$ cat src/rtl/stream_pkg.sv
// Shared definitions for the stream width-conversion stages: reset level,
// pack FSM states and parameter-derived widths.
package stream_pkg;

    localparam logic RESET_ACTIVE = 1'b1;

    typedef enum logic {
        FILL = 1'b0,
        FULL = 1'b1
    } pack_state_t;

    // A single-lane counter still needs one bit so the port never collapses.
    function automatic int cnt_width(input int ratio);
        return (ratio > 1) ? $clog2(ratio) : 1;
    endfunction

    function automatic int word_width(input int t_width, input int ratio);
        return t_width * ratio;
    endfunction

endpackage

$ cat src/rtl/stream_pack_lane_wr.sv
// Lane-enable decoder for stream_pack: turns the lane counter into a one-hot
// write strobe, gated by the beat-accept condition.
module stream_pack_lane_wr
    import stream_pkg::*;
#(
    parameter int RATIO = 4,
    parameter int CW    = cnt_width(RATIO)
) (
    input  logic [CW-1:0]    cnt,
    input  logic             en,
    output logic [RATIO-1:0] lane_en
);

    always_comb begin
        lane_en = '0;
        for (int k = 0; k < RATIO; k++) begin
            if (en && (cnt == CW'(k))) begin
                lane_en[k] = 1'b1;
            end
        end
    end

endmodule

$ cat src/rtl/stream_pack.sv
// Width-upsizing stream stage: packs RATIO narrow beats into one wide word,
// closing early on s_port_last and reporting written lanes on m_port_keep.
module stream_pack
    import stream_pkg::*;
#(
    parameter int T_WIDTH = 8,
    parameter int RATIO   = 4
) (
    input  logic                       clk,
    input  logic                       reset,
    input  logic [T_WIDTH-1:0]         s_port_data,
    input  logic                       s_port_valid,
    input  logic                       s_port_last,
    output logic                       s_port_ready,
    output logic [T_WIDTH*RATIO-1:0]   m_port_data,
    output logic [RATIO-1:0]           m_port_keep,
    output logic                       m_port_last,
    output logic                       m_port_valid,
    input  logic                       m_port_ready
);

    localparam int CW = cnt_width(RATIO);
    localparam int WW = word_width(T_WIDTH, RATIO);

    pack_state_t      state_q, state_n;
    logic [CW-1:0]    cnt_q, cnt_n;
    logic [WW-1:0]    data_q, data_n;
    logic [RATIO-1:0] keep_q, keep_n;
    logic             last_q, last_n;
    logic             accept;
    logic             close;
    logic [RATIO-1:0] lane_en;

    // Ready depends only on registered state and downstream ready, never on s_port_valid.
    assign s_port_ready = (state_q == FILL) || m_port_ready;
    assign accept       = s_port_valid && s_port_ready;
    assign close        = (cnt_q == CW'(RATIO - 1)) || s_port_last;

    assign m_port_valid = (state_q == FULL);
    assign m_port_data  = data_q;
    assign m_port_keep  = keep_q;
    assign m_port_last  = last_q;

    stream_pack_lane_wr #(
        .RATIO (RATIO),
        .CW    (CW)
    ) u_lane_wr (
        .cnt     (cnt_q),
        .en      (accept),
        .lane_en (lane_en)
    );

    always_ff @(posedge clk) begin
        if (reset == RESET_ACTIVE) begin
            state_q <= FILL;
            cnt_q   <= '0;
            data_q  <= '0;
            keep_q  <= '0;
            last_q  <= 1'b0;
        end else begin
            state_q <= state_n;
            cnt_q   <= cnt_n;
            data_q  <= data_n;
            keep_q  <= keep_n;
            last_q  <= last_n;
        end
    end

    // An accept implies FILL or a same-cycle drain, so a beat at cnt 0 always opens a fresh word.
    always_comb begin
        state_n = state_q;
        cnt_n   = cnt_q;
        data_n  = data_q;
        keep_n  = keep_q;
        last_n  = last_q;
        if (accept) begin
            if (cnt_q == '0) begin
                data_n = '0;
                keep_n = '0;
            end
            for (int k = 0; k < RATIO; k++) begin
                if (lane_en[k]) begin
                    data_n[k*T_WIDTH +: T_WIDTH] = s_port_data;
                    keep_n[k]                    = 1'b1;
                end
            end
            if (close) begin
                state_n = FULL;
                last_n  = s_port_last;
                cnt_n   = '0;
            end else begin
                state_n = FILL;
                last_n  = 1'b0;
                cnt_n   = cnt_q + CW'(1);
            end
        end else if ((state_q == FULL) && m_port_ready) begin
            state_n = FILL;
            keep_n  = '0;
            last_n  = 1'b0;
        end
    end

endmodule

$ cat config.mk
export PLATFORM = asap7
export DESIGN_NAME = stream_pack
export DESIGN_NICKNAME = d
export VERILOG_FILES = /design/src/rtl/stream_pkg.sv /design/src/rtl/stream_pack_lane_wr.sv /design/src/rtl/stream_pack.sv
export SDC_FILE = /design/constraint.sdc
export NUM_CORES = 1
export LEC_CHECK = 0
export ABC_AREA = 0
export BUFFER_PORTS_ARGS = -buffer_cell BUFx4_ASAP7_75t_R
export CORE_UTILIZATION = 45
export CORNER = TC
export DETAILED_ROUTE_END_ITERATION = 10
export PLACE_DENSITY = 0.7
export SLEW_MARGIN = 40
export SYNTH_ARGS = -nofsm -noshare
export SYNTH_HDL_FRONTEND = slang
export SYNTH_SLANG_ARGS = --single-unit
$ cat constraint.sdc
# times in ps, capacitances in fF
create_clock -name clk -period 481 [get_ports clk]
set_input_delay 96.2 -clock clk [delete_from_list [all_inputs] [get_ports clk]]
set_output_delay 96.2 -clock clk [all_outputs]
set_load 1 [all_outputs]
$ cat asap7_excerpts/config.mk
# From asap7/config.mk (excerpt)
# A value set with ?= is a default, which the design's own settings replace.
export DONT_USE_CELLS          = *x1p*_ASAP7* *xp*_ASAP7*
export DONT_USE_CELLS          += SDF* ICG*
export IO_PLACER_H             ?= M4
export IO_PLACER_V             ?= M5
export PLACE_DENSITY ?= 0.60
export MIN_ROUTING_LAYER       ?= M2
export MIN_CLK_ROUTING_LAYER   ?= M4
export MAX_ROUTING_LAYER       ?= M7
$ cat asap7_excerpts/tech.lef
# From asap7/lef/asap7_tech_1x_201209.lef (excerpt)
LAYER M2
  TYPE ROUTING ;
  DIRECTION HORIZONTAL ;
  WIDTH 0.018 ;
  PITCH 0.045 0.036 ;
END M2
LAYER M3
  TYPE ROUTING ;
  DIRECTION VERTICAL ;
  PITCH 0.036 ;
  WIDTH 0.018 ;
END M3
LAYER M4
  TYPE ROUTING ;
  DIRECTION HORIZONTAL ;
  PITCH 0.048 ;
  WIDTH 0.024 ;
END M4
LAYER M5
  TYPE ROUTING ;
  DIRECTION VERTICAL ;
  PITCH 0.048 ;
  WIDTH 0.024 ;
END M5
LAYER M6
  TYPE ROUTING ;
  DIRECTION HORIZONTAL ;
  PITCH 0.064 ;
  WIDTH 0.032 ;
END M6
LAYER M7
  TYPE ROUTING ;
  DIRECTION VERTICAL ;
  PITCH 0.064 ;
  WIDTH 0.032 ;
  TYPE ROUTING ;
  DIRECTION VERTICAL ;
END M7
# From asap7/lef/asap7sc7p5t_28_R_1x_220121a.lef (excerpt)
SITE asap7sc7p5t
  CLASS CORE ;
  SIZE 0.054 BY 0.270 ;
END asap7sc7p5t
$ cat asap7_excerpts/setRC.tcl
# From asap7/setRC.tcl (excerpt)
# kohm/um and fF/um, for estimates until the routed wires are extracted.
set_layer_rc -layer M2 -resistance 4.62311E-02 -capacitance 1.84542E-01
set_layer_rc -layer M3 -resistance 3.63251E-02 -capacitance 1.53955E-01
set_layer_rc -layer M4 -resistance 2.03083E-02 -capacitance 1.89434E-01
set_layer_rc -layer M5 -resistance 1.93005E-02 -capacitance 1.71593E-01
set_layer_rc -layer M6 -resistance 1.18619E-02 -capacitance 1.76146E-01
set_layer_rc -layer M7 -resistance 1.25311E-02 -capacitance 1.47030E-01
set_wire_rc -signal -resistance 3.23151E-02 -capacitance 1.73323E-01
set_wire_rc -clock -resistance 5.13971E-02 -capacitance 1.44549E-01
$ cat asap7_excerpts/cells.lib
/* An excerpt, not the whole library; the values are those that the flow read. It holds, for a
   selection of cell families, the type with the most instances after synthesis of run 1. It also
   covers part of the worst setup path after layout of run 1. Some of that path's arcs have their
   delay table, with only the index points near the path's slews and loads. The other tables are
   samples, cut to their first index points. Units and nominal conditions, the same in each file,
   are given once. Everything else is left out. */
/* asap7/lib/NLDM/asap7sc7p5t_INVBUF_RVT_TT_nldm_220122.lib.gz */
library (asap7sc7p5t_INVBUF_RVT_TT_nldm_211120) {
  delay_model : table_lookup;
  capacitive_load_unit (1,ff);
  leakage_power_unit : "1pW";
  time_unit : "1ps";
  voltage_unit : "1V";
  nom_temperature : 25;
  nom_voltage : 0.7;
  operating_conditions (PVT_0P7V_25C) {
    process : 1;
    temperature : 25;
    voltage : 0.7;
  }
  lu_table_template (delay_template_7x7_x1) {
    variable_1 : input_net_transition;
    variable_2 : total_output_net_capacitance;
  }
  cell (BUFx4_ASAP7_75t_R) {
    area : 0.10206;
    pin (Y) {
      direction : output;
      function : "A";
      timing () {
        related_pin : "A";
        timing_sense : positive_unate;
        timing_type : combinational;
        cell_rise (delay_template_7x7_x1) {
          index_1 ("10, 20");
          index_2 ("2.88, 5.76, 11.52");
          values ( \
            "25.4088, 29.4016, 35.8348", \
            "28.9771, 32.7854, 39.2986" \
          );
        }
      }
    }
    pin (A) {
      direction : input;
      capacitance : 0.538751;
      rise_capacitance : 0.538751;
      fall_capacitance : 0.538594;
    }
  }
  cell (INVx1_ASAP7_75t_R) {
    area : 0.04374;
    leakage_power () {
      value : 51.1588;
    }
    pin (Y) {
      direction : output;
      function : "!A";
      timing () {
        related_pin : "A";
        timing_sense : negative_unate;
        timing_type : combinational;
        cell_rise (delay_template_7x7_x1) {
          index_1 ("10, 20, 40");
          index_2 ("0.72, 1.44");
          values ( \
            "8.69936, 11.6159", \
            "11.5932, 15.2686", \
            "15.6899, 20.6986" \
          );
        }
      }
    }
    pin (A) {
      direction : input;
      capacitance : 0.619928;
      rise_capacitance : 0.619928;
      fall_capacitance : 0.619647;
    }
  }
}
/* asap7/lib/NLDM/asap7sc7p5t_OA_RVT_TT_nldm_211120.lib.gz */
library (asap7sc7p5t_OA_RVT_TT_nldm_211120) {
  power_lut_template (power_template_7x7_x1) {
    variable_1 : input_transition_time;
    variable_2 : total_output_net_capacitance;
  }
  cell (OA21x2_ASAP7_75t_R) {
    area : 0.10206;
    leakage_power () {
      value : 177.822;
    }
    pin (Y) {
      direction : output;
      function : "(A1 * B) + (A2 * B)";
      internal_power () {
        related_pin : "B";
        when : "(!A1 * A2)";
        rise_power (power_template_7x7_x1) {
          index_1 ("5, 10");
          index_2 ("1.44, 2.88");
          values ( \
            "0.171632, 0.179926", \
            "0.167973, 0.176017" \
          );
        }
      }
    }
    pin (A1) {
      direction : input;
      capacitance : 0.554684;
      rise_capacitance : 0.547145;
      fall_capacitance : 0.554684;
    }
    pin (A2) {
      direction : input;
      capacitance : 0.584891;
      rise_capacitance : 0.583924;
      fall_capacitance : 0.584891;
    }
    pin (B) {
      direction : input;
      capacitance : 0.572654;
      rise_capacitance : 0.572654;
      fall_capacitance : 0.565111;
    }
  }
}
/* asap7/lib/NLDM/asap7sc7p5t_SEQ_RVT_TT_nldm_220123.lib */
library (asap7sc7p5t_SEQ_RVT_TT_nldm_220123) {
  lu_table_template (delay_template_7x7) {
    variable_1 : input_net_transition;
    variable_2 : total_output_net_capacitance;
  }
  power_lut_template (passive_power_template_7x1) {
    variable_1 : input_transition_time;
  }
  cell (DFFHQNx1_ASAP7_75t_R) {
    area : 0.2916;
    leakage_power () {
      value : 229.737;
    }
    pin (QN) {
      direction : output;
      function : "IQN";
      timing () {
        related_pin : "CLK";
        timing_sense : non_unate;
        timing_type : rising_edge;
        cell_rise (delay_template_7x7) {
          index_1 ("20, 40");
          index_2 ("2.88, 5.76");
          values ( \
            "64.6866, 77.9935", \
            "70.0953, 83.3979" \
          );
        }
      }
    }
    pin (CLK) {
      direction : input;
      capacitance : 0.474736;
      rise_capacitance : 0.474467;
      fall_capacitance : 0.474736;
      internal_power () {
        when : "(!D * !QN)";
        fall_power (passive_power_template_7x1) {
          index_1 ("5, 10");
          values ( \
            "0.573837, 0.570405" \
          );
        }
      }
    }
    pin (D) {
      direction : input;
      capacitance : 0.558822;
      rise_capacitance : 0.558822;
      fall_capacitance : 0.555706;
    }
    ff (IQN,IQNN) {
      clocked_on : "CLK";
      next_state : "!D";
    }
  }
}
/* asap7/lib/NLDM/asap7sc7p5t_SIMPLE_RVT_TT_nldm_211120.lib.gz */
library (asap7sc7p5t_SIMPLE_RVT_TT_nldm_211120) {
  lu_table_template (delay_template_7x7_x1) {
    variable_1 : input_net_transition;
    variable_2 : total_output_net_capacitance;
  }
  cell (NOR2x1_ASAP7_75t_R) {
    area : 0.08748;
    pin (Y) {
      direction : output;
      function : "(!A * !B)";
      timing () {
        related_pin : "A";
        timing_sense : negative_unate;
        timing_type : combinational;
        cell_fall (delay_template_7x7_x1) {
          index_1 ("40, 80");
          index_2 ("1.44, 2.88, 5.76");
          values ( \
            "21.9899, 28.065, 37.7846", \
            "29.4085, 37.7984, 50.833" \
          );
        }
      }
    }
    pin (A) {
      direction : input;
      capacitance : 1.00136;
      rise_capacitance : 0.963743;
      fall_capacitance : 1.00136;
    }
    pin (B) {
      direction : input;
      capacitance : 1.01718;
      rise_capacitance : 1.01718;
      fall_capacitance : 1.01471;
    }
  }
}
# Use of the excerpt's cells after synthesis of run 1
[synth_cell_usage]
columns = ["lib_cell", "n", "total_area_um2"]
rows = [
  ["INVx1", 42, 1.837],
  ["DFFHQNx1", 40, 11.664],
  ["OA21x2", 22, 2.245],
  ["NOR2x1", 12, 1.050],
  ["other types (21)", 100, 10.119],
  ["total", 216, 26.915],
]

# Slew, load and delay along the final worst setup path of run 1
# Extracted parasitics: loads include the wires, and delays are computed at the effective capacitance, not at the whole load.
[layout_launch]
kind = "reg2out"
launch_clk_at_ps = 54.2
[layout_path_arcs]
columns = ["lib_cell", "arc", "edges", "input_wire_delay_ps", "in_slew_ps", "fanout", "load_cap_fF", "cell_delay_ps"]
rows = [
  ["DFFHQNx1", "CLK to QN", "rise to rise", 0.0, 38.7, 5, 4.12, 75.4],
  ["NOR2x1", "A to Y", "rise to fall", 0.2, 48.7, 3, 2.15, 26.8],
  ["INVx1", "A to Y", "fall to rise", 0.3, 28.3, 2, 1.10, 15.5],
  ["BUFx4", "A to Y", "rise to rise", 0.1, 17.4, 1, 1.10, 25.6],
]
[layout_path_end]
arrival_ps = 198.1
required_ps = 384.8
setup_slack_ps = 186.7

==> summary.md, run 1 <==
| Metric | Value |
|---|---|
| Synth unique cells | `25` |
| HP Class | `flop to flop` |
| Filler cells | `350` |
| Final setup margin | `187 ps` |
| Post-synth top area share | `43.3%` |
| Final Critical Period | `294 ps` |
| Comb pwr share | `15.3%` |
| Routed WL | `490 um` |
| Power Internal | `0.132 mW` |
| Via density | `6.01` |
| Design Area, Final | `33.0 um2` |
| Status | `completed` |
| Share of cells above drive strength 1 | `38.5%` |
| Yosys top cell by area | `DFFHQNx1` |
| Clock Tree Buf Depth | `2` |
| CTS Sinks | `40` |
| Post-DP HPWL | `370 um` |
| Setup CP Type | `flop to primary output` |
| Clock slew at reported path FFs | `39 ps` |
| Vias | `1,910` |
| Startpoint types | `flop` |
| Sequential share of the synthesized area | `43.3%` |
| Synth Warn # | `1` |
| Setup violations, final | `0` |
| Syn-to-layout area delta | `22.7%` |
| Slew Limit Fails | `0` |
| Leakage | `33.1 nW` |
| Final hold vios | `0` |
| Part of the power in registers | `56.9%` |
| Die width | `9.73 um` |
| CORE AREA | `58.0 um2` |
| Fmax achieved | `3400 MHz` |
| Worst Max-Slew Pin Slew | `104 ps` |
| Pwr dens | `5580 nW/um2` |
| RSZ-0062 raised after global routing | `false` |
| Remaining DRCs | `0` |
| Max-slew headroom | `67.6%` |
| Setup TNS | `0 ps` |
| Mapped Area | `26.9 um2` |
| Global route total overflow | `0` |
| Clock root cell | `BUFx2` |
| CP Capture Type | `primary output` |
| Slowest cell on the critical path | `DFFHQNx1` |
| Number of DRC markers in iteration 0 | `20` |
| Vias in the first global route | `1,805` |
| Avg Cell Area, Syn | `0.125 um2` |
| Crit Path Max Fanout | `5` |
| Ant. Diodes | `0` |
| Skew-Pair Late Insertion Delay | `54 ps` |
| #FFs+latches synth | `40` |
| Routed Antenna Nets | `0` |
| Switching share of power | `28.4%` |
| Commonest cells after routing, fill and taps aside | `BUFx4 (51), INVx1 (42), DFFHQNx1 (40), OA21x2 (22), OR3x1 (15)` |
| Syn_nets | `229` |
| Post-synth ARST share | `0%` |
| I/O pin cnt | `52` |
| Top post-synthesis cells by area | `DFFHQNx1 (43%), OA21x2 (8.3%), INVx1 (6.8%)` |
| Power share of the clock group | `27.8%` |
| Post-cts gate resize count | `0` |
| Top FF cell, synth | `DFFHQNx1` |
| Setup Buffers After CTS | `0` |
| Post-DR wirelength/cell | `1.54 um` |
| Worst Clk Skew | `4.98 ps` |
| Die Footprint | `94.7 um2` |
| Total GRT Usage | `6.50%` |
| Row cnt | `28` |
| Final clock period utilization by the worst path | `61.2%` |
| Die extent in y | `9.73 um` |
| Commonest non-fill, non-tap cell in the layout | `BUFx4` |
| Placement Setup Slack | `197 ps` |
| CTS Buf Count | `5` |
| Area post-placement | `32.4 um2` |
| Port bufs | `51` |
| Cells after DPL | `310` |
| Cts hold-fix bufs | `0` |
| Final nets | `274` |
| Pin count of the biggest net entering global routing | `27` |
| CP required | `385 ps` |
| First-pass GRT wire length | `820 um` |
| Flop2flop setup slack | `219 ps` |
| CTS tree | `done` |
| Maximum vdd drop | `1520 uV` |
| Critical path arrival | `198 ps` |
| H-tree Lvls | `2` |
| Pre-Repair DR Iteration Count | `2` |
| Starting Density | `46.4%` |
| Core Util, Final | `57.0%` |
| Cells after Synth | `216` |
| Chain of cells forming the critical path | `NOR2x1, INVx1, BUFx4` |
| Cell Count, Final, Fillers Out | `318` |
| Slowest Stage Delay on Critical Path | `75 ps` |
| Switch Pwr | `0.0524 mW` |
| Max-Cap Viols | `0` |
| Placer Congestion | `0.504` |
==> Yosys cell counts, drive strengths merged (3+ instances only) <==
library cell,n
AND3,9
OA21,22
AO21,3
OAI21,9
OAI22,7
OR3,15
AO32,9
NAND2,12
DFFHQN,40
INV,45
AND2,14
NOR2,12
BUF,13
==> through the flow <==
step | power, mW | hold slack, ps
6_report | 0.184 | 51.6
2_1_floorplan | 0.129 | 50.9
5_1_grt | 0.189 | 52.9
3_5_place_dp | 0.138 | 52.9
4_1_cts | 0.185 | 52.0
3_3_place_gp | 0.138 | 52.7
==> per-layer routing <==
layer | wire [um] | track usage, % | vias to the layer above
M3 | 204 | 10.9 | 95
M5 | 26 | 2.99 | 0
M6 | 0 | 0 | 0
M4 | 37 | 2.83 | 32
M7 | 0 | 0 | -
M2 | 221 | 15.3 | 991
M1 | - | - | 792
==> path summary, 6_finish.rpt <==
path,startpoint,endpoint,cells past startpoint
worst min-delay path,m_port_data[15]$_SDFFE_PP0P_,m_port_data[15]$_SDFFE_PP0P_,1
worst max register to register,cnt_q[1]$_SDFFE_PP0P_,m_port_data[6]$_SDFFE_PP0P_,4
worst max-delay path,m_port_valid$_SDFFE_PP0P_,s_port_ready,3
worst min register to register,m_port_data[15]$_SDFFE_PP0P_,m_port_data[15]$_SDFFE_PP0P_,1
==> power by group through the flow <==
stage | Clock, mW | Sequential (mW) | Combinational (mW)
final | 0.0512 | 0.105 | 0.0283
after global routing | 0.0540 | 0.105 | 0.0299
after CTS | 0.0515 | 0.105 | 0.0285
after global placement | 0 | 0.109 | 0.0284
after detailed placement | 0 | 0.109 | 0.0285
after floorplan | 0 | 0.108 | 0.0211
==> kinds of logic after synthesis <==
family,after synthesis,synth area share (%)
AO/OA/AOI/OAI,53,22.5
buffers and inverters,58,12.8
flip-flops,40,43.3
AND/OR/NAND/NOR,65,21.3
==> state kept, by name (all words and copies together) (netlist names) <==
signal,flops
cnt_q,2
m_port_data,32
m_port_keep,4
m_port_last,1
m_port_valid,1
==> worst max-delay path: cells and delay by family, from the launching register on <==
| family | cells | cell delay [ps] |
|---|---|---|
| flops | 1 | 75 |
| simple gates | 1 | 27 |
| buf+inv | 2 | 41 |
==> cell type report <==
cell class	instances	area, um2	share of cell area, %
Timing Repair Buffer	51	5.21	15.8
Multi-Input combinational cell	118	11.8	35.8
Sequential cell	40	11.7	35.3
Clock buffer	6	0.481	1.46
Tap cell	56	1.63	4.94
Inverter	45	2.06	6.23
Clock inverter	2	0.175	0.530
Note: power is estimated with default switching activity, not from simulation.
==> run 2: changes to the inputs <==
--- a/config.mk
+++ b/config.mk
@@ -5,12 +5,12 @@
 export SDC_FILE = /design/constraint.sdc
 export NUM_CORES = 1
 export LEC_CHECK = 0
-export ABC_AREA = 0
+export ABC_AREA = 1
 export BUFFER_PORTS_ARGS = -buffer_cell BUFx4_ASAP7_75t_R
 export CORE_UTILIZATION = 45
 export CORNER = TC
 export DETAILED_ROUTE_END_ITERATION = 10
-export PLACE_DENSITY = 0.7
+export PLACE_DENSITY = 0.73
 export SLEW_MARGIN = 40
 export SYNTH_ARGS = -nofsm -noshare
 export SYNTH_HDL_FRONTEND = slang
==> constraint.sdc (replaced) <==
# times in ps, capacitances in fF
create_clock -name clk -period 260 [get_ports clk]
set_input_delay 52 -clock clk [delete_from_list [all_inputs] [get_ports clk]]
set_output_delay 52 -clock clk [all_outputs]
set_load 1 [all_outputs]
==> summary.md, run 2 <==
| Metric | Value |
|---|---|
| Hold Path Cell Cnt | `2` |
| Worst Max-Slew Pin Slew | `107 ps` |
| Final Critical Period | `245 ps` |
| HP Class | `primary input to flop` |
| Max-Cap Viols | `0` |
| Sequential share of the synthesized area | `44.4%` |
| Largest register FFs | `32` |
| Starting Density | `47.6%` |
| Global route total overflow | `0` |
| M2 Wirelength | `187 um` |
| Setup TNS | `0 ps` |
| Placement Setup Slack | `28.9 ps` |
| Routed WL | `436 um` |
| H-tree Lvls | `2` |
| RSZ-0062 raised after global routing | `false` |
| Clock root cell | `BUFx2` |
| Cell Count, Final, Fillers Out | `319` |
| Slowest Stage Delay on Critical Path | `72 ps` |
| Critical path arrival | `193 ps` |
| Clock slew at reported path FFs | `36 ps` |
| Pre-Repair DR Iteration Count | `2` |
| Clock Tree Buf Depth | `2` |
| Ant. Diodes | `0` |
| CP Capture Type | `primary output` |
| Most common cell in the synthesized netlist | `INVx1` |
| Final setup margin | `15.0 ps` |
| Cts hold-fix bufs | `0` |
| Share of cells above drive strength 1 | `31.3%` |
| Post-synth ARST share | `0%` |
| Synth Warn # | `1` |
| Filler cells | `332` |
| I/O pin cnt | `52` |
| CORE AREA | `55.1 um2` |
| Chain of cells forming the critical path | `INVx1, NAND2x1, BUFx4` |
| Top FF cell, synth | `DFFHQNx1` |
| Routed M4 length | `38 um` |
| Pwr dens | `10,900 nW/um2` |
| Worst Clk Skew | `4.07 ps` |
| Avg Cell Area, Syn | `0.126 um2` |
| Cells after DPL | `311` |
| Status | `completed` |
| Number of DRC markers in iteration 0 | `10` |
| Slew Limit Fails | `0` |
| Top post-synthesis cells by area | `DFFHQNx1 (44%), NAND2x1 (14%), OAI21x1 (12%)` |
| Via density | `5.20` |
| Area post-placement | `32.6 um2` |
| Syn-to-layout area delta | `26.8%` |
| Startpoint types | `flop` |
| Setup violations, final | `0` |
| Final clock period utilization by the worst path | `94.2%` |
| Routed Antenna Nets | `0` |
| Die extent in y | `9.64 um` |
| CTS tree | `done` |
| Commonest non-fill, non-tap cell in the layout | `BUFx4` |
| CTS Sinks | `40` |
| Final hold vios | `0` |
| Skew-Pair Late Insertion Delay | `53 ps` |
| Placer Congestion | `0.503` |
| Post-DR wirelength/cell | `1.37 um` |
| Pwr Total | `0.363 mW` |
| Syn_nets | `221` |
| M3 Wirelength | `182 um` |
| Pin count of the biggest net entering global routing | `13` |
| Core Util, Final | `60.4%` |
| Total GRT Usage | `6.25%` |
| Post-DP HPWL | `354 um` |
| Setup Buffers After CTS | `0` |
| Yosys top cell by area | `DFFHQNx1` |
| Leakage | `31.7 nW` |
| Crit Path Max Fanout | `4` |
| Die Footprint | `92.9 um2` |
| Remaining DRCs | `0` |
| Post-cts gate resize count | `0` |
| Mapped Area | `26.3 um2` |
| Commonest cells in the netlist | `INVx1 (48), NAND2x1 (42), DFFHQNx1 (40)` |
| Flop2flop setup slack | `24 ps` |
| Cells after Synth | `208` |
| Maximum vdd drop | `2470 uV` |
| Max-slew headroom | `66.5%` |
| Die width | `9.64 um` |
| Vias | `1,659` |
| Slowest cell on the critical path | `DFFHQNx1` |
| WHS | `20.1 ps` |
| Post-synth top area share | `44.4%` |
| Design Area, Final | `33.3 um2` |
| #FFs+latches synth | `40` |
| First-pass GRT wire length | `714 um` |
| Row cnt | `27` |
| Setup CP Type | `flop to primary output` |
| Commonest cells after routing, fill and taps aside | `BUFx4 (51), INVx1 (48), NAND2x1 (42), DFFHQNx1 (40), OAI21x1 (27)` |
| CP required | `208 ps` |
| Synth unique cells | `15` |
| Final nets | `277` |
| Fmax achieved | `4080 MHz` |
| Vias in the first global route | `1,611` |
| Reg2reg path depth | `4` |
| Port bufs | `51` |
| CTS Buf Count | `5` |
[run 2: cell types whose count changed in the layout (fill, tap and decap cells not counted), sizes merged, moves of 3 or more]
cell	change
INV	+8
AND3	-9
OR3	-15
NOR2	-4
AO32	-9
NAND2	+33
AOI22	+7
AND2	-3
AOI21	+11
OA21	-22
OAI22	-7
OAI21	+18
[run 2: routing by layer]
layer  up-vias  GRT usage (%)  part of all wire [%]
M7           -              0                     0
M6           0              0                     0
M5           0           3.22                   6.2
M4          33           3.08                   8.7
M3          71           10.5                    42
M2         823           14.3                    43
M1         732              -                     -
[run 2: kinds of logic (layout without fill, tap and decap cells)]
logic type	after synthesis	in the layout	share of synthesized area, %
AOI/OAI and AO/OA	47	47	21.4
buffers and inverters	57	114	11.5
DFF	40	40	44.4
and+or+nand+nor	64	64	22.7
[run 2: worst max-delay path, delay by kind of cell, from the launching register on]
| family | cells | cell delay, ps |
|---|---|---|
| DFF | 1 | 72 |
| buffers and inverters | 2 | 47 |
| and+or+nand+nor | 1 | 21 |
[run 2: path summary, 6_finish.rpt]
kind                                        to                          from
setup / recovery                  s_port_ready     m_port_valid$_SDFFE_PP0P_
hold / removal     m_port_keep[0]$_SDFFE_PP0P_                         reset
setup reg to reg   m_port_data[3]$_SDFFE_PP0P_     m_port_valid$_SDFFE_PP0P_
hold reg to reg   m_port_data[24]$_SDFFE_PP0P_  m_port_data[24]$_SDFFE_PP0P_
[run 2: cell type report]
type                            count  area [um2]  area share [%]
Multi-Input combinational cell    111        11.6            34.8
Sequential cell                    40        11.7            35.0
Timing Repair Buffer               52        5.29            15.9
Inverter                           54        2.46            7.40
Clock buffer                        7       0.642            1.93
Tap cell                           54        1.57            4.73
Clock inverter                      1      0.0729           0.219
[run 2: power by group]
part	internal, mW	switching (mW)
Clock	0.0410	0.0592
Sequential	0.192	0.00646
Combinational	0.0284	0.0356
Total	0.261	0.101
